This run uses the IHP SG13G2 PDK with a modified .lib file. The gates' delay, capacitance and power values were changed, so the results differ from those of the original IHP SG13G2. The other PDK files (.lef, .gds, wire RC) are unchanged.

===== src/rtl/glcd_pkg.sv =====
// Shared types and constants for the graphic LCD refresh engine.
package glcd_pkg;

    typedef enum logic [2:0] {
        ST_IDLE     = 3'd0,
        ST_DISP_ON  = 3'd1,
        ST_SET_PAGE = 3'd2,
        ST_SET_COL  = 3'd3,
        ST_FETCH    = 3'd4,
        ST_WRITE    = 3'd5,
        ST_DONE     = 3'd6
    } state_e;

    localparam logic [7:0] CMD_DISP_ON  = 8'h3F;
    localparam logic [7:0] CMD_SET_PAGE = 8'hB8;
    localparam logic [7:0] CMD_SET_COL  = 8'h40;

    function automatic int glcd_aw(input int num_chips, input int cols, input int pages);
        return $clog2(num_chips * cols * pages);
    endfunction

    // Counter width that never collapses to zero bits for a single-entry range.
    function automatic int idx_w(input int n);
        return (n > 1) ? $clog2(n) : 1;
    endfunction

endpackage


===== src/rtl/glcd_bus_strobe.sv =====
// Enable-strobe generator: one launch produces en_o low for EN_DIV cycles,
// then high for EN_DIV cycles, with txn_done on the final cycle.
module glcd_bus_strobe
    import glcd_pkg::*;
#(
    parameter int EN_DIV = 1
) (
    input  logic clk,
    input  logic rstn,
    input  logic launch,
    output logic en_o,
    output logic txn_done
);

    localparam int            CW       = $clog2(2 * EN_DIV);
    localparam logic [CW-1:0] CNT_LAST = CW'(2 * EN_DIV - 1);
    localparam logic [CW-1:0] CNT_HIGH = CW'(EN_DIV);

    logic          active_q, active_d;
    logic [CW-1:0] cnt_q, cnt_d;
    logic          en_q, en_d;

    assign txn_done = active_q && (cnt_q == CNT_LAST);
    assign en_o     = en_q;

    // A launch on the done cycle restarts the phase counter, so transactions abut.
    always_comb begin
        active_d = active_q;
        cnt_d    = cnt_q;
        if (launch) begin
            active_d = 1'b1;
            cnt_d    = '0;
        end else if (txn_done) begin
            active_d = 1'b0;
            cnt_d    = '0;
        end else if (active_q) begin
            cnt_d = cnt_q + CW'(1);
        end
        en_d = active_d && (cnt_d >= CNT_HIGH);
    end

    always_ff @(posedge clk) begin
        if (!rstn) begin
            active_q <= 1'b0;
            cnt_q    <= '0;
            en_q     <= 1'b0;
        end else begin
            active_q <= active_d;
            cnt_q    <= cnt_d;
            en_q     <= en_d;
        end
    end

endmodule


===== src/rtl/glcd_refresh_engine.sv =====
// Streams a full frame from a framebuffer read port onto a KS0108-style LCD bus,
// page by page across NUM_CHIPS column drivers, with an optional clear mode.
module glcd_refresh_engine
    import glcd_pkg::*;
#(
    parameter int NUM_CHIPS  = 2,
    parameter int COLS       = 64,
    parameter int PAGES      = 8,
    parameter int EN_DIV     = 1,
    parameter int RST_CYCLES = 4,
    parameter int AW         = glcd_aw(NUM_CHIPS, COLS, PAGES)
) (
    input  logic                 clk,
    input  logic                 rstn,
    input  logic                 start_i,
    input  logic                 mode_i,
    output logic                 fb_rd_o,
    output logic [AW-1:0]        fb_addr_o,
    input  logic [7:0]           fb_data_i,
    input  logic                 fb_valid_i,
    output logic [7:0]           db_o,
    output logic                 dori_o,
    output logic                 rw_o,
    output logic                 en_o,
    output logic                 rst_o,
    output logic [NUM_CHIPS-1:0] cs_o,
    output logic                 busy_o,
    output logic                 done_o,
    output logic [2:0]           state_o
);

    localparam int CHW = idx_w(NUM_CHIPS);
    localparam int COW = idx_w(COLS);
    localparam int PGW = idx_w(PAGES);
    localparam int RCW = idx_w(RST_CYCLES);

    localparam logic [CHW-1:0] CHIP_LAST = CHW'(NUM_CHIPS - 1);
    localparam logic [COW-1:0] COL_LAST  = COW'(COLS - 1);
    localparam logic [PGW-1:0] PAGE_LAST = PGW'(PAGES - 1);
    localparam logic [RCW-1:0] RST_LAST  = RCW'(RST_CYCLES - 1);

    state_e                 state_q, state_d;
    logic [1:0]             hist_q, hist_d;
    logic                   mode_q, mode_d;
    logic                   rst_q, rst_d;
    logic [RCW-1:0]         rst_cnt_q, rst_cnt_d;
    logic [COW-1:0]         col_q, col_d;
    logic [CHW-1:0]         chip_q, chip_d;
    logic [PGW-1:0]         page_q, page_d;
    logic [7:0]             db_q, db_d;
    logic                   dori_q, dori_d;
    logic [NUM_CHIPS-1:0]   cs_q, cs_d;

    logic launch;
    logic txn_done;
    logic start_acc;
    logic next_data;

    function automatic logic [NUM_CHIPS-1:0] chip_sel(input logic [CHW-1:0] c);
        logic [NUM_CHIPS-1:0] sel;
        sel    = '0;
        sel[c] = 1'b1;
        return sel;
    endfunction

    glcd_bus_strobe #(
        .EN_DIV (EN_DIV)
    ) u_strobe (
        .clk      (clk),
        .rstn     (rstn),
        .launch   (launch),
        .en_o     (en_o),
        .txn_done (txn_done)
    );

    // hist_q[1] is the newest start_i sample, hist_q[0] the one before it.
    assign hist_d = {start_i, hist_q[1]};

    always_comb begin
        rst_d     = rst_q;
        rst_cnt_d = rst_cnt_q;
        if (rst_q) begin
            if (rst_cnt_q == RST_LAST) rst_d = 1'b0;
            else                       rst_cnt_d = rst_cnt_q + RCW'(1);
        end
    end

    always_comb begin
        state_d   = state_q;
        mode_d    = mode_q;
        col_d     = col_q;
        chip_d    = chip_q;
        page_d    = page_q;
        db_d      = db_q;
        dori_d    = dori_q;
        cs_d      = cs_q;
        launch    = 1'b0;
        next_data = 1'b0;
        start_acc = (state_q == ST_IDLE) && !rst_q && (hist_q == 2'b10);

        case (state_q)
            ST_IDLE: begin
                if (start_acc) begin
                    mode_d  = mode_i;
                    col_d   = '0;
                    chip_d  = '0;
                    page_d  = '0;
                    state_d = ST_DISP_ON;
                    launch  = 1'b1;
                    db_d    = CMD_DISP_ON;
                    dori_d  = 1'b0;
                    cs_d    = '1;
                end
            end
            ST_DISP_ON: begin
                if (txn_done) begin
                    state_d = ST_SET_PAGE;
                    launch  = 1'b1;
                    db_d    = CMD_SET_PAGE | 8'(page_q);
                    dori_d  = 1'b0;
                    cs_d    = '1;
                end
            end
            ST_SET_PAGE: begin
                if (txn_done) begin
                    state_d = ST_SET_COL;
                    launch  = 1'b1;
                    db_d    = CMD_SET_COL;
                    dori_d  = 1'b0;
                    cs_d    = '1;
                end
            end
            ST_SET_COL: begin
                if (txn_done) next_data = 1'b1;
            end
            ST_FETCH: begin
                if (fb_valid_i) begin
                    state_d = ST_WRITE;
                    launch  = 1'b1;
                    db_d    = fb_data_i;
                    dori_d  = 1'b1;
                    cs_d    = chip_sel(chip_q);
                end
            end
            ST_WRITE: begin
                // Column auto-increments in the LCD; only page changes need an instruction.
                if (txn_done) begin
                    if (col_q != COL_LAST) begin
                        col_d     = col_q + COW'(1);
                        next_data = 1'b1;
                    end else begin
                        col_d = '0;
                        if (chip_q != CHIP_LAST) begin
                            chip_d    = chip_q + CHW'(1);
                            next_data = 1'b1;
                        end else begin
                            chip_d = '0;
                            if (page_q != PAGE_LAST) begin
                                page_d  = page_q + PGW'(1);
                                state_d = ST_SET_PAGE;
                                launch  = 1'b1;
                                db_d    = CMD_SET_PAGE | 8'(page_d);
                                dori_d  = 1'b0;
                                cs_d    = '1;
                            end else begin
                                state_d = ST_DONE;
                            end
                        end
                    end
                end
            end
            ST_DONE: state_d = ST_IDLE;
            default: state_d = ST_IDLE;
        endcase

        if (next_data) begin
            if (mode_q) begin
                state_d = ST_WRITE;
                launch  = 1'b1;
                db_d    = 8'h00;
                dori_d  = 1'b1;
                cs_d    = chip_sel(chip_d);
            end else begin
                state_d = ST_FETCH;
            end
        end
    end

    always_ff @(posedge clk) begin
        if (!rstn) begin
            state_q   <= ST_IDLE;
            hist_q    <= '0;
            mode_q    <= 1'b0;
            rst_q     <= 1'b1;
            rst_cnt_q <= '0;
            col_q     <= '0;
            chip_q    <= '0;
            page_q    <= '0;
            db_q      <= '0;
            dori_q    <= 1'b0;
            cs_q      <= '0;
        end else begin
            state_q   <= state_d;
            hist_q    <= hist_d;
            mode_q    <= mode_d;
            rst_q     <= rst_d;
            rst_cnt_q <= rst_cnt_d;
            col_q     <= col_d;
            chip_q    <= chip_d;
            page_q    <= page_d;
            db_q      <= db_d;
            dori_q    <= dori_d;
            cs_q      <= cs_d;
        end
    end

    assign fb_rd_o   = (state_q == ST_FETCH);
    assign fb_addr_o = AW'((int'(page_q) * NUM_CHIPS + int'(chip_q)) * COLS + int'(col_q));
    assign db_o      = db_q;
    assign dori_o    = dori_q;
    assign rw_o      = 1'b0;
    assign rst_o     = rst_q;
    assign cs_o      = cs_q;
    assign busy_o    = (state_q != ST_IDLE) && (state_q != ST_DONE);
    assign done_o    = (state_q == ST_DONE);
    assign state_o   = state_q;

endmodule

===== config.mk =====
export PLATFORM = ihp-sg13g2
export DESIGN_NAME = glcd_refresh_engine
export DESIGN_NICKNAME = d
export VERILOG_FILES = /design/src/rtl/glcd_pkg.sv /design/src/rtl/glcd_bus_strobe.sv /design/src/rtl/glcd_refresh_engine.sv
export SDC_FILE = /design/constraint.sdc
export NUM_CORES = 1
export LEC_CHECK = 0
export BUFFER_PORTS_ARGS = -buffer_cell sg13g2_buf_2
export CORE_UTILIZATION = 30
export CTS_CLUSTER_SIZE = 7
export DETAILED_ROUTE_END_ITERATION = 10
export LIB_FILES = /design/modified/sg13g2_stdcell_typ_1p20V_25C.lib
export PLACE_DENSITY = 0.54
export SLEW_MARGIN = 25
export SYNTH_ARGS = -nofsm -noshare
export SYNTH_HDL_FRONTEND = slang
export SYNTH_HIERARCHICAL = 1
export SYNTH_SLANG_ARGS = --single-unit

===== constraint.sdc =====
create_clock -name clk -period 1.4 [get_ports clk]
set_input_delay 0.21 -clock clk [delete_from_list [all_inputs] [get_ports clk]]
set_output_delay 0.21 -clock clk [all_outputs]
set_load 0.05 [all_outputs]

===== ihp-sg13g2_excerpts/config.mk =====
# From ihp-sg13g2/config.mk (excerpt)
# A value set with ?= is a default, which the design's own settings replace.
export DONT_USE_CELLS += \
sg13g2_lgcp_1 \
sg13g2_sighold \
sg13g2_slgcp_1 \
sg13g2_dfrbp_2
export IO_PLACER_V ?= Metal2
export IO_PLACER_H ?= Metal3
export MIN_ROUTING_LAYER    ?= Metal2
export MAX_ROUTING_LAYER    ?= Metal5

===== ihp-sg13g2_excerpts/tech.lef =====
# From ihp-sg13g2/lef/sg13g2_tech.lef (excerpt)
LAYER Metal1
  TYPE ROUTING ;
  DIRECTION HORIZONTAL ;
  PITCH 0.42 ;
  WIDTH 0.16 ;
END Metal1
LAYER Metal2
  TYPE ROUTING ;
  DIRECTION VERTICAL ;
  PITCH 0.48 ;
  WIDTH 0.20 ;
END Metal2
LAYER Metal3
  TYPE ROUTING ;
  DIRECTION HORIZONTAL ;
  PITCH 0.42 ;
  WIDTH 0.20 ;
END Metal3
LAYER Metal4
  TYPE ROUTING ;
  DIRECTION VERTICAL ;
  PITCH 0.48 ;
  WIDTH 0.20 ;
END Metal4
LAYER Metal5
  TYPE ROUTING ;
  DIRECTION HORIZONTAL ;
  PITCH 0.42 ;
  WIDTH 0.20 ;
END Metal5
# From ihp-sg13g2/lef/sg13g2_stdcell.lef (excerpt)
SITE CoreSite
  CLASS CORE ;
  SIZE 0.48 BY 3.78 ;
END CoreSite

===== ihp-sg13g2_excerpts/setRC.tcl =====
# From ihp-sg13g2/setRC.tcl (excerpt)
# Resistance in kohm and capacitance in pF, per um of wire. Final timing uses extracted values instead.
set_layer_rc -layer Metal2 -resistance 2.53519E-03 -capacitance 1.69121E-04
set_layer_rc -layer Metal3 -resistance 1.54329E-03 -capacitance 1.82832E-04
set_layer_rc -layer Metal4 -resistance 6.31424E-04 -capacitance 1.66454E-04
set_layer_rc -layer Metal5 -resistance 6.84051E-04 -capacitance 8.57431E-05
set_wire_rc -signal -resistance 2.07259E-03 -capacitance 1.73072E-04
set_wire_rc -clock -resistance 2.48603E-03 -capacitance 1.44812E-04

===== ihp-sg13g2_excerpts/modified/cells.lib =====
/* modified .lib (not the original values) */
/* Excerpt of the modified library that the flow read. It holds, for a selection of cell families,
   the type with the most total area after synthesis of the first run. Some cells of the worst setup
   path after layout of the first run are included. Some of that path's arcs have their delay table,
   with only the index points near the path's slews and loads. The other tables are samples, cut to
   their first index points. Everything else is left out. */
/* /design/modified/sg13g2_stdcell_typ_1p20V_25C.lib (modified) */
library (sg13g2_stdcell_typ_1p20V_25C) {
  delay_model : table_lookup;
  capacitive_load_unit (1,pf);
  leakage_power_unit : "1pW";
  time_unit : "1ns";
  voltage_unit : "1V";
  nom_voltage : 1.2;
  power_lut_template (POWER_7x7ds1) {
    variable_1 : input_transition_time;
    variable_2 : total_output_net_capacitance;
  }
  lu_table_template (TIMING_DELAY_7x7ds1) {
    variable_1 : input_net_transition;
    variable_2 : total_output_net_capacitance;
  }
  power_lut_template (passive_POWER_7x1ds1) {
    variable_1 : input_transition_time;
  }
  cell (sg13g2_a21oi_1) {
    area : 9.072;
    cell_leakage_power : 163.702;
    pin (Y) {
      direction : "output";
      function : "!((A1*A2)+B1)";
      timing () {
        related_pin : "A1";
        timing_sense : negative_unate;
        timing_type : combinational;
        cell_rise (TIMING_DELAY_7x7ds1) {
          index_1 ("0.0186, 0.0966");
          index_2 ("0.001, 0.0234");
          values ( \
            "0.0379973, 0.144749", \
            "0.0588447, 0.171041" \
          );
        }
      }
      internal_power () {
        related_pin : "B1";
        rise_power (POWER_7x7ds1) {
          index_1 ("0.0186, 0.0966");
          index_2 ("0.001, 0.0234, 0.039");
          values ( \
            "0.00315284, 0.00378189, 0.00372386", \
            "0.00306927, 0.00343201, 0.00349954" \
          );
        }
      }
    }
    pin (A1) {
      direction : "input";
      capacitance : 0.00379754;
    }
    pin (A2) {
      direction : "input";
      capacitance : 0.00384236;
    }
    pin (B1) {
      direction : "input";
      capacitance : 0.00362665;
    }
  }
  cell (sg13g2_and2_1) {
    area : 9.072;
    cell_leakage_power : 103.208;
    pin (X) {
      direction : "output";
      function : "(A*B)";
    }
    pin (A) {
      direction : "input";
      capacitance : 0.00322905;
    }
    pin (B) {
      direction : "input";
      capacitance : 0.00322087;
    }
  }
  cell (sg13g2_and3_2) {
    area : 12.7008;
    pin (X) {
      direction : "output";
      function : "(A*B*C)";
      timing () {
        related_pin : "A";
        timing_sense : positive_unate;
        timing_type : combinational;
        cell_fall (TIMING_DELAY_7x7ds1) {
          index_1 ("0.0966, 0.174");
          index_2 ("0.001, 0.0468");
          values ( \
            "0.110947, 0.176779", \
            "0.137464, 0.205797" \
          );
        }
      }
    }
    pin (A) {
      direction : "input";
      capacitance : 0.00324416;
    }
    pin (B) {
      direction : "input";
      capacitance : 0.00320543;
    }
    pin (C) {
      direction : "input";
      capacitance : 0.00321036;
    }
  }
  cell (sg13g2_buf_1) {
    area : 7.2576;
    cell_leakage_power : 88.2536;
    pin (X) {
      direction : "output";
      function : "A";
      timing () {
        related_pin : "A";
        timing_sense : positive_unate;
        timing_type : combinational;
        cell_rise (TIMING_DELAY_7x7ds1) {
          index_1 ("0.0966, 0.174");
          index_2 ("0.001, 0.0234, 0.039");
          values ( \
            "0.107037, 0.192504, 0.248809", \
            "0.133887, 0.220305, 0.276502" \
          );
        }
      }
    }
    pin (A) {
      direction : "input";
      capacitance : 0.00291977;
    }
  }
  cell (sg13g2_dfrbpq_1) {
    area : 48.9888;
    cell_leakage_power : 454.359;
    pin (Q) {
      direction : "output";
      function : "IQ";
    }
    pin (CLK) {
      direction : "input";
      capacitance : 0.00268659;
      internal_power () {
        rise_power (passive_POWER_7x1ds1) {
          index_1 ("0.0186, 0.0966");
          values ( \
            "0.0132562, 0.0127926" \
          );
        }
      }
    }
    pin (D) {
      direction : "input";
      capacitance : 0.00137703;
    }
    pin (RESET_B) {
      direction : "input";
      capacitance : 0.00493406;
    }
    ff (IQ,IQN) {
      clear : "RESET_B'";
      clocked_on : "CLK";
      next_state : "D";
    }
  }
  cell (sg13g2_dfrbpq_2) {
    area : 50.8032;
    pin (Q) {
      direction : "output";
      function : "IQ";
      timing () {
        related_pin : "CLK";
        timing_sense : non_unate;
        timing_type : rising_edge;
        cell_rise (TIMING_DELAY_7x7ds1) {
          index_1 ("0.0186, 0.0966");
          index_2 ("0.001, 0.0468, 0.078");
          values ( \
            "0.147382, 0.210536, 0.248868", \
            "0.180425, 0.243571, 0.281874" \
          );
        }
      }
    }
    pin (CLK) {
      direction : "input";
      capacitance : 0.00269569;
    }
    pin (D) {
      direction : "input";
      capacitance : 0.00138058;
    }
    pin (RESET_B) {
      direction : "input";
      capacitance : 0.0049768;
    }
    ff (IQ,IQN) {
      clear : "RESET_B'";
      clocked_on : "CLK";
      next_state : "D";
    }
  }
  cell (sg13g2_inv_1) {
    area : 5.4432;
    cell_leakage_power : 63.6332;
    pin (Y) {
      direction : "output";
      function : "!(A)";
      timing () {
        related_pin : "A";
        timing_sense : negative_unate;
        timing_type : combinational;
        cell_fall (TIMING_DELAY_7x7ds1) {
          index_1 ("0.0186, 0.0966");
          index_2 ("0.001, 0.0234");
          values ( \
            "0.0153105, 0.0555541", \
            "0.0305568, 0.0907445" \
          );
        }
      }
    }
    pin (A) {
      direction : "input";
      capacitance : 0.00369901;
    }
  }
  cell (sg13g2_mux2_1) {
    area : 18.144;
    cell_leakage_power : 226.632;
    pin (X) {
      direction : "output";
      function : "(!S*A0)+(S*A1)";
      timing () {
        related_pin : "A0";
        timing_sense : positive_unate;
        timing_type : combinational;
        cell_rise (TIMING_DELAY_7x7ds1) {
          index_1 ("0.0186, 0.0966");
          index_2 ("0.001, 0.0234");
          values ( \
            "0.0668757, 0.126655", \
            "0.0969375, 0.156998" \
          );
        }
      }
    }
    pin (A0) {
      direction : "input";
      capacitance : 0.00378155;
    }
    pin (A1) {
      direction : "input";
      capacitance : 0.00392307;
    }
    pin (S) {
      direction : "input";
      capacitance : 0.00686842;
    }
  }
  cell (sg13g2_nand2b_1) {
    area : 9.072;
    cell_leakage_power : 172.348;
    pin (Y) {
      direction : "output";
      function : "!(!A_N*B)";
    }
    pin (A_N) {
      direction : "input";
      capacitance : 0.00309421;
    }
    pin (B) {
      direction : "input";
      capacitance : 0.00417501;
    }
  }
  cell (sg13g2_nand3_1) {
    area : 9.072;
    pin (Y) {
      direction : "output";
      function : "!(A*B*C)";
      timing () {
        related_pin : "A";
        timing_sense : negative_unate;
        timing_type : combinational;
        cell_rise (TIMING_DELAY_7x7ds1) {
          index_1 ("0.0186, 0.0966, 0.174");
          index_2 ("0.001, 0.0234");
          values ( \
            "0.0338166, 0.117991", \
            "0.0650683, 0.174726", \
            "0.0805761, 0.21981" \
          );
        }
      }
    }
    pin (A) {
      direction : "input";
      capacitance : 0.00397408;
    }
    pin (B) {
      direction : "input";
      capacitance : 0.0041531;
    }
    pin (C) {
      direction : "input";
      capacitance : 0.00411125;
    }
  }
  cell (sg13g2_nor2_1) {
    area : 7.2576;
    cell_leakage_power : 68.8265;
    pin (Y) {
      direction : "output";
      function : "!(A+B)";
      timing () {
        related_pin : "A";
        timing_sense : negative_unate;
        timing_type : combinational;
        cell_rise (TIMING_DELAY_7x7ds1) {
          index_1 ("0.0186, 0.0966, 0.174");
          index_2 ("0.001, 0.0234");
          values ( \
            "0.0352362, 0.14525", \
            "0.0551129, 0.171394", \
            "0.0659131, 0.194205" \
          );
        }
      }
      internal_power () {
        related_pin : "B";
        rise_power (POWER_7x7ds1) {
          index_1 ("0.0186, 0.0966, 0.174");
          index_2 ("0.001, 0.0234, 0.039");
          values ( \
            "0.00291996, 0.00346611, 0.00346939", \
            "0.00281092, 0.003135, 0.00318143", \
            "0.00301235, 0.00310609, 0.00313098" \
          );
        }
      }
    }
    pin (A) {
      direction : "input";
      capacitance : 0.00279743;
    }
    pin (B) {
      direction : "input";
      capacitance : 0.00268554;
    }
  }
  cell (sg13g2_o21ai_1) {
    area : 9.072;
    cell_leakage_power : 143.103;
    pin (Y) {
      direction : "output";
      function : "!((A1+A2)*B1)";
      timing () {
        related_pin : "A1";
        timing_sense : negative_unate;
        timing_type : combinational;
        cell_rise (TIMING_DELAY_7x7ds1) {
          index_1 ("0.0186, 0.0966");
          index_2 ("0.001, 0.0234");
          values ( \
            "0.062831, 0.210209", \
            "0.0896274, 0.24067" \
          );
        }
      }
    }
    pin (A1) {
      direction : "input";
      capacitance : 0.00380985;
    }
    pin (A2) {
      direction : "input";
      capacitance : 0.00377488;
    }
    pin (B1) {
      direction : "input";
      capacitance : 0.00362688;
    }
  }
  cell (sg13g2_or2_1) {
    area : 9.072;
    cell_leakage_power : 93.0649;
    pin (X) {
      direction : "output";
      function : "(A+B)";
    }
    pin (A) {
      direction : "input";
      capacitance : 0.00303656;
    }
    pin (B) {
      direction : "input";
      capacitance : 0.00282546;
    }
  }
  cell (sg13g2_or4_1) {
    area : 14.5152;
    pin (X) {
      direction : "output";
      function : "(A+B+C+D)";
      timing () {
        related_pin : "D";
        timing_sense : positive_unate;
        timing_type : combinational;
        cell_fall (TIMING_DELAY_7x7ds1) {
          index_1 ("0.0186, 0.0966, 0.174");
          index_2 ("0.001, 0.0234");
          values ( \
            "0.187154, 0.302494", \
            "0.221546, 0.337357", \
            "0.253429, 0.369771" \
          );
        }
      }
    }
    pin (A) {
      direction : "input";
      capacitance : 0.00318306;
    }
    pin (B) {
      direction : "input";
      capacitance : 0.00307149;
    }
    pin (C) {
      direction : "input";
      capacitance : 0.0030312;
    }
    pin (D) {
      direction : "input";
      capacitance : 0.00293022;
    }
  }
  cell (sg13g2_tiehi) {
    area : 7.2576;
    cell_leakage_power : 41.2269;
    pin (L_HI) {
      direction : "output";
      function : "1";
    }
  }
  cell (sg13g2_xnor2_1) {
    area : 14.5152;
    cell_leakage_power : 190.872;
    pin (Y) {
      direction : "output";
      function : "!(A^B)";
      timing () {
        related_pin : "A";
        timing_sense : non_unate;
        timing_type : combinational;
        cell_rise (TIMING_DELAY_7x7ds1) {
          index_1 ("0.0186, 0.0966, 0.174");
          index_2 ("0.001, 0.0234");
          values ( \
            "0.0620116, 0.212513", \
            "0.0934091, 0.249185", \
            "0.112914, 0.280858" \
          );
        }
      }
    }
    pin (A) {
      direction : "input";
      capacitance : 0.00579044;
    }
    pin (B) {
      direction : "input";
      capacitance : 0.00524096;
    }
  }
}

# results with the modified .lib
# The excerpt's cells in the synthesized netlist of the first run
# synth_cells_by_type
cell_type	n	area_um2
dfrbpq_1	33	1616.6
a21oi_1	23	208.7
nor2_1	24	174.2
and2_1	17	154.2
o21ai_1	15	136.1
nand2b_1	14	127.0
nand3_1	10	90.7
inv_1	10	54.4
mux2_1	3	54.4
buf_1	7	50.8
or2_1	4	36.3
or4_1	2	29.0
xnor2_1	2	29.0
tiehi	2	14.5
and3_2	1	12.7
other types (16)	79	841.5
total	246	3630.2

# Worst setup path after layout of the first run, arc by arc
# With extracted wires. A load is pins plus wire; the timer also models wire resistance, so a delay can differ from the table's value at that load.
# layout_path_start
path_kind	register to register
launch_clock_arrival_ns	0.3241
# layout_path_arcs
cell_type	arc	edges	input_wire_delay_ns	input_slew_ns	load_cap_pF	arc_delay_ns	t_out_ns
dfrbpq_2	CLK->Q	rise->rise	0.0000	0.0568	0.0126	0.1795	0.5036
and2_2	A->X	rise->rise	0.0002	0.0346	0.0212	0.1225	0.6262
nand4_1	D->Y	rise->fall	0.0003	0.0584	0.0086	0.2068	0.8333
or4_1	D->X	fall->fall	0.0001	0.1686	0.0229	0.3646	1.1980
and3_2	A->X	fall->fall	0.0003	0.1417	0.0120	0.1425	1.3408
nand3_1	A->Y	fall->rise	0.0001	0.0372	0.0081	0.0700	1.4108
buf_1	A->X	rise->rise	0.0001	0.1055	0.0043	0.1227	1.5337
inv_1	A->Y	rise->fall	0.0000	0.0391	0.0049	0.0272	1.5609
a21oi_1	A1->Y	fall->rise	0.0000	0.0188	0.0023	0.0442	1.6050
# layout_path_end
arrival_ns	1.6051
required_ns	1.6237
slack_ns	0.0186

# results with the modified .lib
==> results.tsv, run 1 <==
metric	value	unit
status	completed	
RSZ-0062 raised after global routing	yes	
area of the multi-input gates	1910	um2
Clock Path Buffers	2	
Antenna Nets Post-Route	0	
clk_skew	0.00534	ns
total placed cells including tap cells	356	
share of the synthesized area in the top cell type	44.5	%
Final nets	396	
Final Non-Filler Cells	388	
CTS clk-pin slew, worst paths	0.06	ns
leakage	0.319	uW
cts bufs inserted	9	
area delta synth->final	38.4	%
pwr dens	723	nW/um2
top-count cell post-synth	dfrbpq_1	
Die Wd	145	um
initial antenna violation count	0	
YS warnings	4	
largest net degree at the start of global routing	9	
register area	1630	um2
root buf cell	buf_4	
hold path depth	2	
Max stage delay on crit path	0.36	ns
first-pass GRT wire length	14200	um
FF-to-FF End	u_strobe/active_q$_SDFF_PN0_	
Skew-Pair Late Insertion Delay	0.32	ns
count of cell types in the netlist	31	
# H-tree levels	3	
final hold slack	0.0523	ns
WL/cell	23.4	um
# fillers	755	
#FFs+latches synth	33	
GP Congestion	0.506	
Initial Util	31.3	%
CTS tree	built	
worst hold path endpoint	hist_q[1]$_SDFF_PN0_	
hold_sp	start_i	
Synth Cell Area	3630	um2
post-synth top area cell	dfrbpq_1	
Post-route DRC	0	
MaxCap Viol Count	0	
Clock Sinks	33	
Syn Area/Cell	14.8	um2
Die Height	145	um
hold crit path type	input port to register	
final wirelength	9090	um
CP endpoint kind	register	
ANT cells	0	
Final Slew Violations	0	
drt initial violations	151	
I/O Pins	43	
via count	2177	
vias per std cell	5.61	
number of global-route vias before repair	2189	
Syn Inst Count	246	
Critical path buffers and inverters	2	
hold_buf cts	0	
# rows	28	
critical path depth in cells	8	
slowest cell on the critical path	or4_1	
layout cell share with drive strength beyond 1	22.7	%
CP Launch Point	u_strobe/active_q$_SDFF_PN0_	
Commonest cells post-synth	dfrbpq_1 (33), nor2_1 (24), a21oi_1 (23)	
pins over their fanout limit	0	
FF-to-FF setup slack	0.02	ns
Worst-Margin Slew	0.249	ns
CP Class	register to register	
Worst setup SP type	register	
Hold Vio Cnt, Final	0	
core footprint	11600	um2
final setup fails	0	
TritonRoute pass-1 iters	4	
Max-slew headroom	90.1	%
register area share after synthesis	44.5	%
ys flop type	dfrbpq_1	
full die area	21000	um2
Tapcells	0	
CP arrival	1.61	ns
Max Clk Rate	0.724	GHz
Buffers on Ports	41	
Max IR drop VDD	6.73	mV
Total GRT Usage	5.97	%
CP Cell Sequence	and2_2, nand4_1, or4_1, and3_2, nand3_1, buf_1, inv_1, a21oi_1	
Congestion Overflow GR	0	
Tcrit/Tclk final	98.7	%
CP Max Fanout	4	
Crit path required time	1.62	ns
Period minus WS final	1.38	ns
cell family with most CP delay	simple AND/OR/NAND/NOR gates	
worst r2r src	u_strobe/active_q$_SDFF_PN0_	
top post-synthesis cells by area	dfrbpq_1 (45%), a21oi_1 (5.7%), nor2_1 (4.8%)	
DPL Wire Length	6950	um
Worst R2R Path Depth	8	
power by group:
part / total, uW / switching, uW / internal (uW)
Sequential: 1770 / 71.1 / 1690
Clock: 628 / 262 / 365
Combinational: 1240 / 643 / 598
Total: 3630 / 976 / 2660
flip-flops by register name, indices dropped and copies added, names as in the netlist:
| register | flops |
|---|---|
| db_o | 8 |
| col_q | 6 |
| page_q | 3 |
| state_o | 3 |
| cs_o | 2 |
| hist_q | 2 |
| rst_cnt_q | 2 |
| chip_q | 1 |
| dori_o | 1 |
| mode_q | 1 |
| rst_o | 1 |
| u_strobe/active_q | 1 |
| u_strobe/cnt_q | 1 |
| u_strobe/en_o | 1 |
per-layer routing:
layer   share of wire [%]  wire (um)  global-route usage, %
Metal2                 51       4670                   15.0
Metal3                 44       3990                   9.53
Metal4                4.8        433                      0
Metal5                  0          0                      0
area by class of cell:
cell class	instances	area share (%)
sequential	33	32.5
clock buffer	16	3.61
timing repair buffer	105	19.9
multi-input combinational	190	37.9
tie	34	4.91
inverter	10	1.08
worst max-delay path by stage:
stage | endpoint | slack, ns
3_5_place_dp | u_strobe/cnt_q$_SDFF_PN0_ | -0.04
5_1_grt | u_strobe/cnt_q$_SDFF_PN0_ | -0.12
2_1_floorplan | u_strobe/cnt_q$_SDFF_PN0_ | -0.03
6_report | u_strobe/active_q$_SDFF_PN0_ | 0.02
4_1_cts | u_strobe/cnt_q$_SDFF_PN0_ | 0.003
3_3_place_gp | u_strobe/cnt_q$_SDFF_PN0_ | -0.05
cell families after synthesis:
| family | synth area share (%) |
|---|---|
| AOI/OAI and AO/OA | 17.2 |
| other | 0.600 |
| buffers and inverters | 3.65 |
| xor gates and xnor gates | 1.60 |
| and+or+nand+nor | 30.9 |
| muxes | 1.50 |
| DFF | 44.5 |
cells in the final DEF (no fill, tap or decap), drive strengths merged, types with 2 or more instances in the layout:
master  instances
a21o            8
a21oi          23
a221oi          4
a22oi          11
and2           17
and3            6
and4            2
buf           121
dfrbpq         33
inv            10
mux2            3
nand2          14
nand2b         15
nand3          10
nand3b          4
nand4           6
nor2           24
nor2b           9
nor3            4
nor4            4
o21ai          15
or2             4
or4             2
tiehi          33
xnor2           2
xor2            2
worst reg2reg max path, stage by stage, from the launching register on:
cell	delay [ns]
dfrbpq_2	0.18
and2_2	0.12
nand4_1	0.21
or4_1	0.36
and3_2	0.14
nand3_1	0.07
buf_1	0.12
inv_1	0.03
a21oi_1	0.04
what timing repair did:
action / in CTS / in global routing
setup buffers: 4 / 12
gates resized for setup: 9 / 22
pin swaps: 4 / 15
setup endpoints to repair: 6 / 26
per-stage QoR:
stage / setup TNS, ns / setup WS, ns / utilization, % / total power, uW / cell area [um2]
2_1_floorplan: -0.0553 / -0.0290 / - / 2540 / 3880
3_3_place_gp: -0.0682 / -0.0458 / 39.3 / 2820 / 4550
3_5_place_dp: -0.0412 / -0.0367 / 39.3 / 2830 / 4550
4_1_cts: 0 / 0.00260 / 41.4 / 3520 / 4800
5_1_grt: -0.813 / -0.121 / 43.4 / 3790 / 5020
6_report: 0 / 0.0187 / 43.4 / 3630 / 5020
(Power assumes the default switching activity.)
==> run 2, diff against run 1 <==
--- a/config.mk
+++ b/config.mk
@@ -11,6 +11,7 @@
 export DETAILED_ROUTE_END_ITERATION = 10
 export LIB_FILES = /design/modified/sg13g2_stdcell_typ_1p20V_25C.lib
 export PLACE_DENSITY = 0.54
+export REMOVE_ABC_BUFFERS = 1
 export SLEW_MARGIN = 25
 export SYNTH_ARGS = -nofsm -noshare
 export SYNTH_HDL_FRONTEND = slang
==> constraint.sdc (replaced) <==
create_clock -name clk -period 1.4 [get_ports clk]
set_input_delay 0.07 -clock clk [delete_from_list [all_inputs] [get_ports clk]]
set_output_delay 0.07 -clock clk [all_outputs]
set_load 0.05 [all_outputs]
# results with the modified .lib
==> run 2 against run 1 <==
Compared with the run above: worst setup slack improved by 0.0067 ns; largest cell class unchanged; cell area fell by 1.1%; first-iteration DRC count increased by 6.6%; non-clock buffer count unchanged; critical endpoint is now u_strobe/en_o$_SDFF_PN0_; register-to-register slack barely moved; critical path depth fell by 1; die area is the same; maximum frequency increased by 0.48%; global-route usage about the same; largest power group unchanged; power fell by 1.5%; highest routed layer is now Metal5; clock power grew 1%.
==> results.tsv, run 2 (same netlist as run 1, synthesis figures left out) <==
metric	value	unit	change
status	completed		
Tcrit/Tclk final	98.2	%	-0.48 points
largest net degree at the start of global routing	9		unchanged
final setup fails	0		unchanged
Antenna Nets Post-Route	0		unchanged
Congestion Overflow GR	0		unchanged
CTS tree	built		
critical path depth in cells	7		-1
# fillers	761		+0.79%
core footprint	11600	um2	unchanged
CP endpoint kind	register		
CP Max Fanout	4		unchanged
Buffers on Ports	41		unchanged
vias per std cell	5.61		about the same
hold crit path type	input port to register		
CTS clk-pin slew, worst paths	0.06	ns	about the same
Max-slew headroom	88.6	%	-1.5 points
TritonRoute pass-1 iters	4		unchanged
root buf cell	buf_4		
ANT cells	0		unchanged
Place WS	-0.0871	ns	-0.0504 ns
first-pass GRT wire length	14100	um	-0.76%
RSZ-0062 raised after global routing	yes		
pwr dens	721	nW/um2	-0.39%
Total GRT Usage	5.99	%	+0.014 points
Die Wd	145	um	unchanged
I/O Pins	43		unchanged
total negative slack	0	ns	unchanged
WL/cell	23.3	um	-0.55%
Worst-Margin Slew	0.287	ns	+0.0386 ns
Skew-Pair Late Insertion Delay	0.33	ns	about the same
FF-to-FF End	u_strobe/en_o$_SDFF_PN0_		
CP Launch Point	u_strobe/active_q$_SDFF_PN0_		
Initial Util	31.3	%	unchanged
area delta synth->final	36.9	%	
final setup margin	0.0253	ns	+0.00666 ns
CP Cell Sequence	and2_2, nand4_1, or4_1, and3_2, nand3_1, nand2b_1, nor2_1		
worst r2r src	u_strobe/active_q$_SDFF_PN0_		
layout cell share with drive strength beyond 1	18.3	%	-4.4 points
hold_sp	fb_data_i[0]		
Die Height	145	um	unchanged
max reg flops	8		unchanged
Clock Path Buffers	2		unchanged
CP arrival	1.61	ns	about the same
initial antenna violation count	0		unchanged
Max IR drop VDD	6.50	mV	-3.4%
pins over their fanout limit	0		unchanged
Post-route DRC	0		unchanged
Worst R2R Path Depth	7		-1
Final nets	396		unchanged
Crit path required time	1.63	ns	about the same
final wirelength	9040	um	-0.55%
most common cell after layout, fill and taps aside	buf_1		
Final Slew Violations	0		unchanged
Critical path buffers and inverters	0		-2
Max Clk Rate	0.727	GHz	+0.48%
Hold Vio Cnt, Final	0		unchanged
Period minus WS final	1.37	ns	-0.00666 ns
GP Congestion	0.506		about the same
Worst setup SP type	register		
clk_skew	0.0117	ns	+0.00638 ns
full die area	21000	um2	unchanged
commonest cells after routing, fill and taps aside	buf_1 (54), buf_2 (45), tiehi (33), dfrbpq_1 (30), nor2_1 (24)		
# rows	28		unchanged
DPL Wire Length	7170	um	+3.3%
CP Class	register to register		
Clock Sinks	33		unchanged
drt initial violations	161		+6.6%
Max stage delay on crit path	0.38	ns	+0.02 ns
slowest cell on the critical path	or4_1		
MaxCap Viol Count	0		unchanged
cts bufs inserted	9		unchanged
number of global-route vias before repair	2211		+1.0%
via count	2176		-0.046%
register area	1620	um2	-0.78%
Setup crit end	u_strobe/en_o$_SDFF_PN0_		
Tapcells	0		unchanged
cell family with most CP delay	simple AND/OR/NAND/NOR gates		
FF-to-FF setup slack	0.03	ns	about the same
leakage	0.320	uW	+0.29%
area of the multi-input gates	1890	um2	-0.95%
# H-tree levels	3		unchanged
-- run 2: final cells by class --
class | instances | area share (%)
inverter | 10 | 1.10
tie | 34 | 4.97
multi-input combinational | 190 | 38.0
sequential | 33 | 32.6
timing repair buffer | 105 | 19.7
clock buffer | 16 | 3.65
-- run 2: power breakdown --
part           total, uW  switching [uW]  internal, uW
clock network        636             270           365
registers           1750            63.4          1690
logic               1190             637           554
-- run 2: routing by layer --
| metal | global-route usage (%) | routed length, um | share of wire, % |
|---|---|---|---|
| Metal4 | 0.0218 | 277 | 3.1 |
| Metal2 | 14.6 | 4600 | 51 |
| Metal5 | 0.0834 | 34 | 0.38 |
| Metal3 | 9.79 | 4120 | 46 |
-- run 2: repair_timing --
action                                 4_1_cts  5_1_grt
setup endpoints to repair                   19       20
setup buffers                                4        2
endpoints found under the hold margin        8        0
resized for setup                           14        4
hold buffers                                 7        0
pin swaps                                    6        4
-- run 2: metrics by stage --
step / hold slack [ns] / std cells / area [um2] / util, % / power [uW]
global route: 0.0216 / 388 / 4970 / 42.9 / 3740
finish: 0.0355 / 388 / 4970 / 42.9 / 3580
detailed placement: 0.240 / 359 / 4550 / 39.3 / 2850
CTS: 0.0222 / 386 / 4940 / 42.7 / 3590
floorplan: 0.136 / 267 / 3780 / - / 2500
global placement: 0.243 / 359 / 4550 / 39.3 / 2840
-- run 2: worst min-delay path by stage --
stage	end	slack, ns	depth (start not counted)
after floorplan	u_strobe/active_q$_SDFF_PN0_	0.14	2
after global placement	hist_q[0]$_SDFF_PN0_	0.24	1
after detailed placement	hist_q[1]$_SDFF_PN0_	0.24	2
after CTS	db_o[0]$_SDFF_PN0_	0.02	4
after global routing	db_o[0]$_SDFF_PN0_	0.02	4
final	db_o[0]$_SDFF_PN0_	0.04	4
-- run 2: tightest hold or removal path, cell delays in order --
cell      delay (ns)
buf_2           0.07
a221oi_1        0.05
nor2b_1         0.06
a21oi_1         0.05
==> run 3, diff against run 2 <==
--- a/config.mk
+++ b/config.mk
@@ -15,5 +15,4 @@
 export SLEW_MARGIN = 25
 export SYNTH_ARGS = -nofsm -noshare
 export SYNTH_HDL_FRONTEND = slang
-export SYNTH_HIERARCHICAL = 1
 export SYNTH_SLANG_ARGS = --single-unit
# results with the modified .lib
==> run 3 against run 2 <==
Compared with the run above: sequential power about the same; non-clock buffer count decreased by 13; critical path depth decreased by 2; area after synthesis increased by 0.65%; final cell count decreased by 2.8%; global-route usage decreased by 0.19 points; critical path type is now register to output pin; highest routed layer is now Metal4.
==> results.tsv, run 3 <==
metric	value	unit	change
YS warnings	1		-3
Final Slew Violations	0		unchanged
ANT cells	0		unchanged
Core Util, Final	42.0	%	-0.87 points
hold_sp	fb_data_i[1]		
Final nets	385		-2.8%
Clock Path Buffers	2		unchanged
MaxCap Viol Count	0		unchanged
FF-to-FF End	db_o[6]$_SDFF_PN0_		
count of cell types in the netlist	34		+9.7%
Max-slew headroom	88.0	%	-0.57 points
Critical path buffers and inverters	3		+3
root buf cell	buf_4		
TritonRoute pass-1 iters	4		unchanged
core footprint	11600	um2	+0.44%
Place WS	0.0863	ns	+0.173 ns
drt initial violations	98		-39%
Crit path required time	1.33	ns	-0.30 ns
clk_skew	0.00980	ns	-0.00192 ns
area delta synth->final	33.8	%	
first-pass GRT wire length	13600	um	-4.0%
Period minus WS final	1.31	ns	-0.0655 ns
full die area	21100	um2	+0.49%
via count	2083		-4.3%
design area	4890	um2	-1.6%
worst r2r src	col_q[1]$_SDFFE_PN0P_		
hold crit path type	input port to register		
largest net degree at the start of global routing	9		unchanged
# rows	28		unchanged
Max Clk Rate	0.764	GHz	+5.0%
Max stage delay on crit path	0.23	ns	-0.15 ns
Max IR drop VDD	8.89	mV	+37%
register area share after synthesis	44.2	%	-0.29 points
pwr dens	759	nW/um2	+5.3%
Worst-Margin Slew	0.301	ns	+0.0144 ns
Buffers on Ports	41		unchanged
vias per std cell	5.53		-1.5%
DPL Wire Length	7140	um	-0.48%
final hold slack	0.0432	ns	+0.00775 ns
most common cell after layout, fill and taps aside	buf_2		
CP endpoint kind	output pin		
#FFs+latches synth	33		unchanged
hold path depth	4		unchanged
post-synth top area cell	dfrbpq_1		
number of global-route vias before repair	2132		-3.6%
Die Height	145	um	+0.24%
Initial Util	31.4	%	+0.066 points
CP Class	register to output pin		
CP Cell Sequence	buf_2, nor3_2, buf_8, nor2_1, buf_2		
RSZ-0062 raised after global routing	yes		
CP arrival	1.24	ns	-0.37 ns
final setup fails	0		unchanged
Placement Cell Area	4490	um2	-1.4%
Worst R2R Path Depth	6		-1
layout cell share with drive strength beyond 1	17.5	%	-0.79 points
top post-synthesis cells by area	dfrbpq_1 (44%), a21oi_1 (8.7%), o21ai_1 (6.0%)		
share of the synthesized area in the top cell type	44.2	%	-0.29 points
Skew-Pair Late Insertion Delay	0.33	ns	about the same
initial antenna violation count	0		unchanged
Crit path top cell by count	buf_2		
Hold Vio Cnt, Final	0		unchanged
Post-route DRC	0		unchanged
slowest cell on the critical path	dfrbpq_1		
leakage	0.324	uW	+1.0%
I/O Pins	43		unchanged
Antenna Nets Post-Route	0		unchanged
cts bufs inserted	9		unchanged
Congestion Overflow GR	0		unchanged
Total GRT Usage	5.80	%	-0.19 points
final wirelength	8840	um	-2.2%
final total power	3710	uW	+3.6%
CTS clk-pin slew, worst paths	0.06	ns	about the same
# fillers	763		+0.26%
Commonest cells post-synth	a21oi_1 (35), dfrbpq_1 (33), o21ai_1 (24)		
Tapcells	0		unchanged
status	completed		
final setup margin	0.0908	ns	+0.0655 ns
CP Max Fanout	7		+3
Clock Sinks	33		unchanged
Syn Inst Count	245		-0.41%
GP Congestion	0.496		-2.0%
max reg flops	8		unchanged
pins over their fanout limit	0		unchanged
# H-tree levels	3		unchanged
cell family with most CP delay	buffers and inverters		
Syn Area/Cell	14.9	um2	+1.1%
ys flop type	dfrbpq_1		
FF-to-FF setup slack	0.11	ns	+0.08 ns
commonest cells after routing, fill and taps aside	buf_2 (45), buf_1 (39), a21oi_1 (34), tiehi (33), dfrbpq_1 (32)		
Die Wd	145	um	+0.24%
worst hold path endpoint	db_o[1]$_SDFF_PN0_		
CTS tree	built		
top-count cell post-synth	a21oi_1		
WL/cell	23.4	um	+0.66%
Synth Cell Area	3650	um2	+0.65%
Worst setup SP type	register		
Tcrit/Tclk final	93.5	%	-4.7 points
[run 3: changes by cell type in the layout (fill, tap and decap cells not counted), moves of 4 or more]
cell / change
a21oi_1: +11
a221oi_1: +4
a22oi_1: -4
and2_1: -4
buf_1: -15
nand2b_1: -9
o21ai_1: +9
[run 3: worst reg2reg max path, stage delays in order, from the launching register on]
cell,delay (ns)
dfrbpq_1,0.23
nand4_1,0.24
o21ai_1,0.24
a21o_1,0.15
nand2_1,0.09
buf_4,0.15
a221oi_1,0.08
[run 3: what timing repair did]
item | 4_1_cts | 5_1_grt
setup buffers | 0 | 3
hold buffers | 10 | 0
hold endpoints to repair | 9 | 0
resized for setup | 0 | 8
setup endpoints to repair | 0 | 15
[run 3: stage by stage]
stage,TNS (ns),cells
after floorplan,-0.591,269
after global placement,0,348
after detailed placement,0,348
after CTS,0,374
after global routing,-0.00628,377
final,0,377
[run 3: layout make-up]
cell class | count | area [um2] | area share (%)
tie cells | 34 | 247 | 5.05
clock buffers | 16 | 181 | 3.71
inverters | 10 | 54.4 | 1.11
multi-input cells | 192 | 1890 | 38.7
flip-flops and latches | 33 | 1620 | 33.1
repair buffers | 92 | 894 | 18.3
[run 3: cells by family (layout without fill, tap and decap cells)]
family	Yosys count	after routing	synth area share, %
simple gates	104	104	26.3
compound gates	82	82	22.7
flops	33	33	44.2
buf+inv	18	118	3.77
xor+xnor	4	4	1.59
other cells	2	34	0.397
mux	2	2	0.993
[run 3: worst max-delay path by stage]
| stage | cells after the start | end | slack, ns | start |
|---|---|---|---|---|
| 2_1_floorplan | 5 | page_q[1]$_SDFFE_PN0P_ | -0.13 | state_o[2]$_SDFFE_PN0P_ |
| 3_3_place_gp | 6 | db_o[6]$_SDFF_PN0_ | 0.09 | col_q[2]$_SDFFE_PN0P_ |
| 3_5_place_dp | 6 | db_o[6]$_SDFF_PN0_ | 0.09 | col_q[2]$_SDFFE_PN0P_ |
| 4_1_cts | 5 | busy_o | 0.02 | state_o[2]$_SDFFE_PN0P_ |
| 5_1_grt | 6 | col_q[5]$_SDFFE_PN0P_ | -0.005 | state_o[0]$_SDFFE_PN0P_ |
| 6_report | 5 | busy_o | 0.09 | state_o[0]$_SDFFE_PN0P_ |
[run 3: where the power goes]
| part | internal (uW) | switching, uW |
|---|---|---|
| registers | 1670 | 69.2 |
| logic | 582 | 773 |
| clock network | 365 | 247 |
[run 3: per-layer routing]
layer   global-route usage, %  part of all wire (%)  vias to the layer above  routed length [um]
Metal1                      -                     -                     1135                   -
Metal4                      0                   1.9                        0                 166
Metal3                   9.53                    46                       19                4060
Metal5                      0                     0                        -                   0
Metal2                   14.2                    52                      929                4610
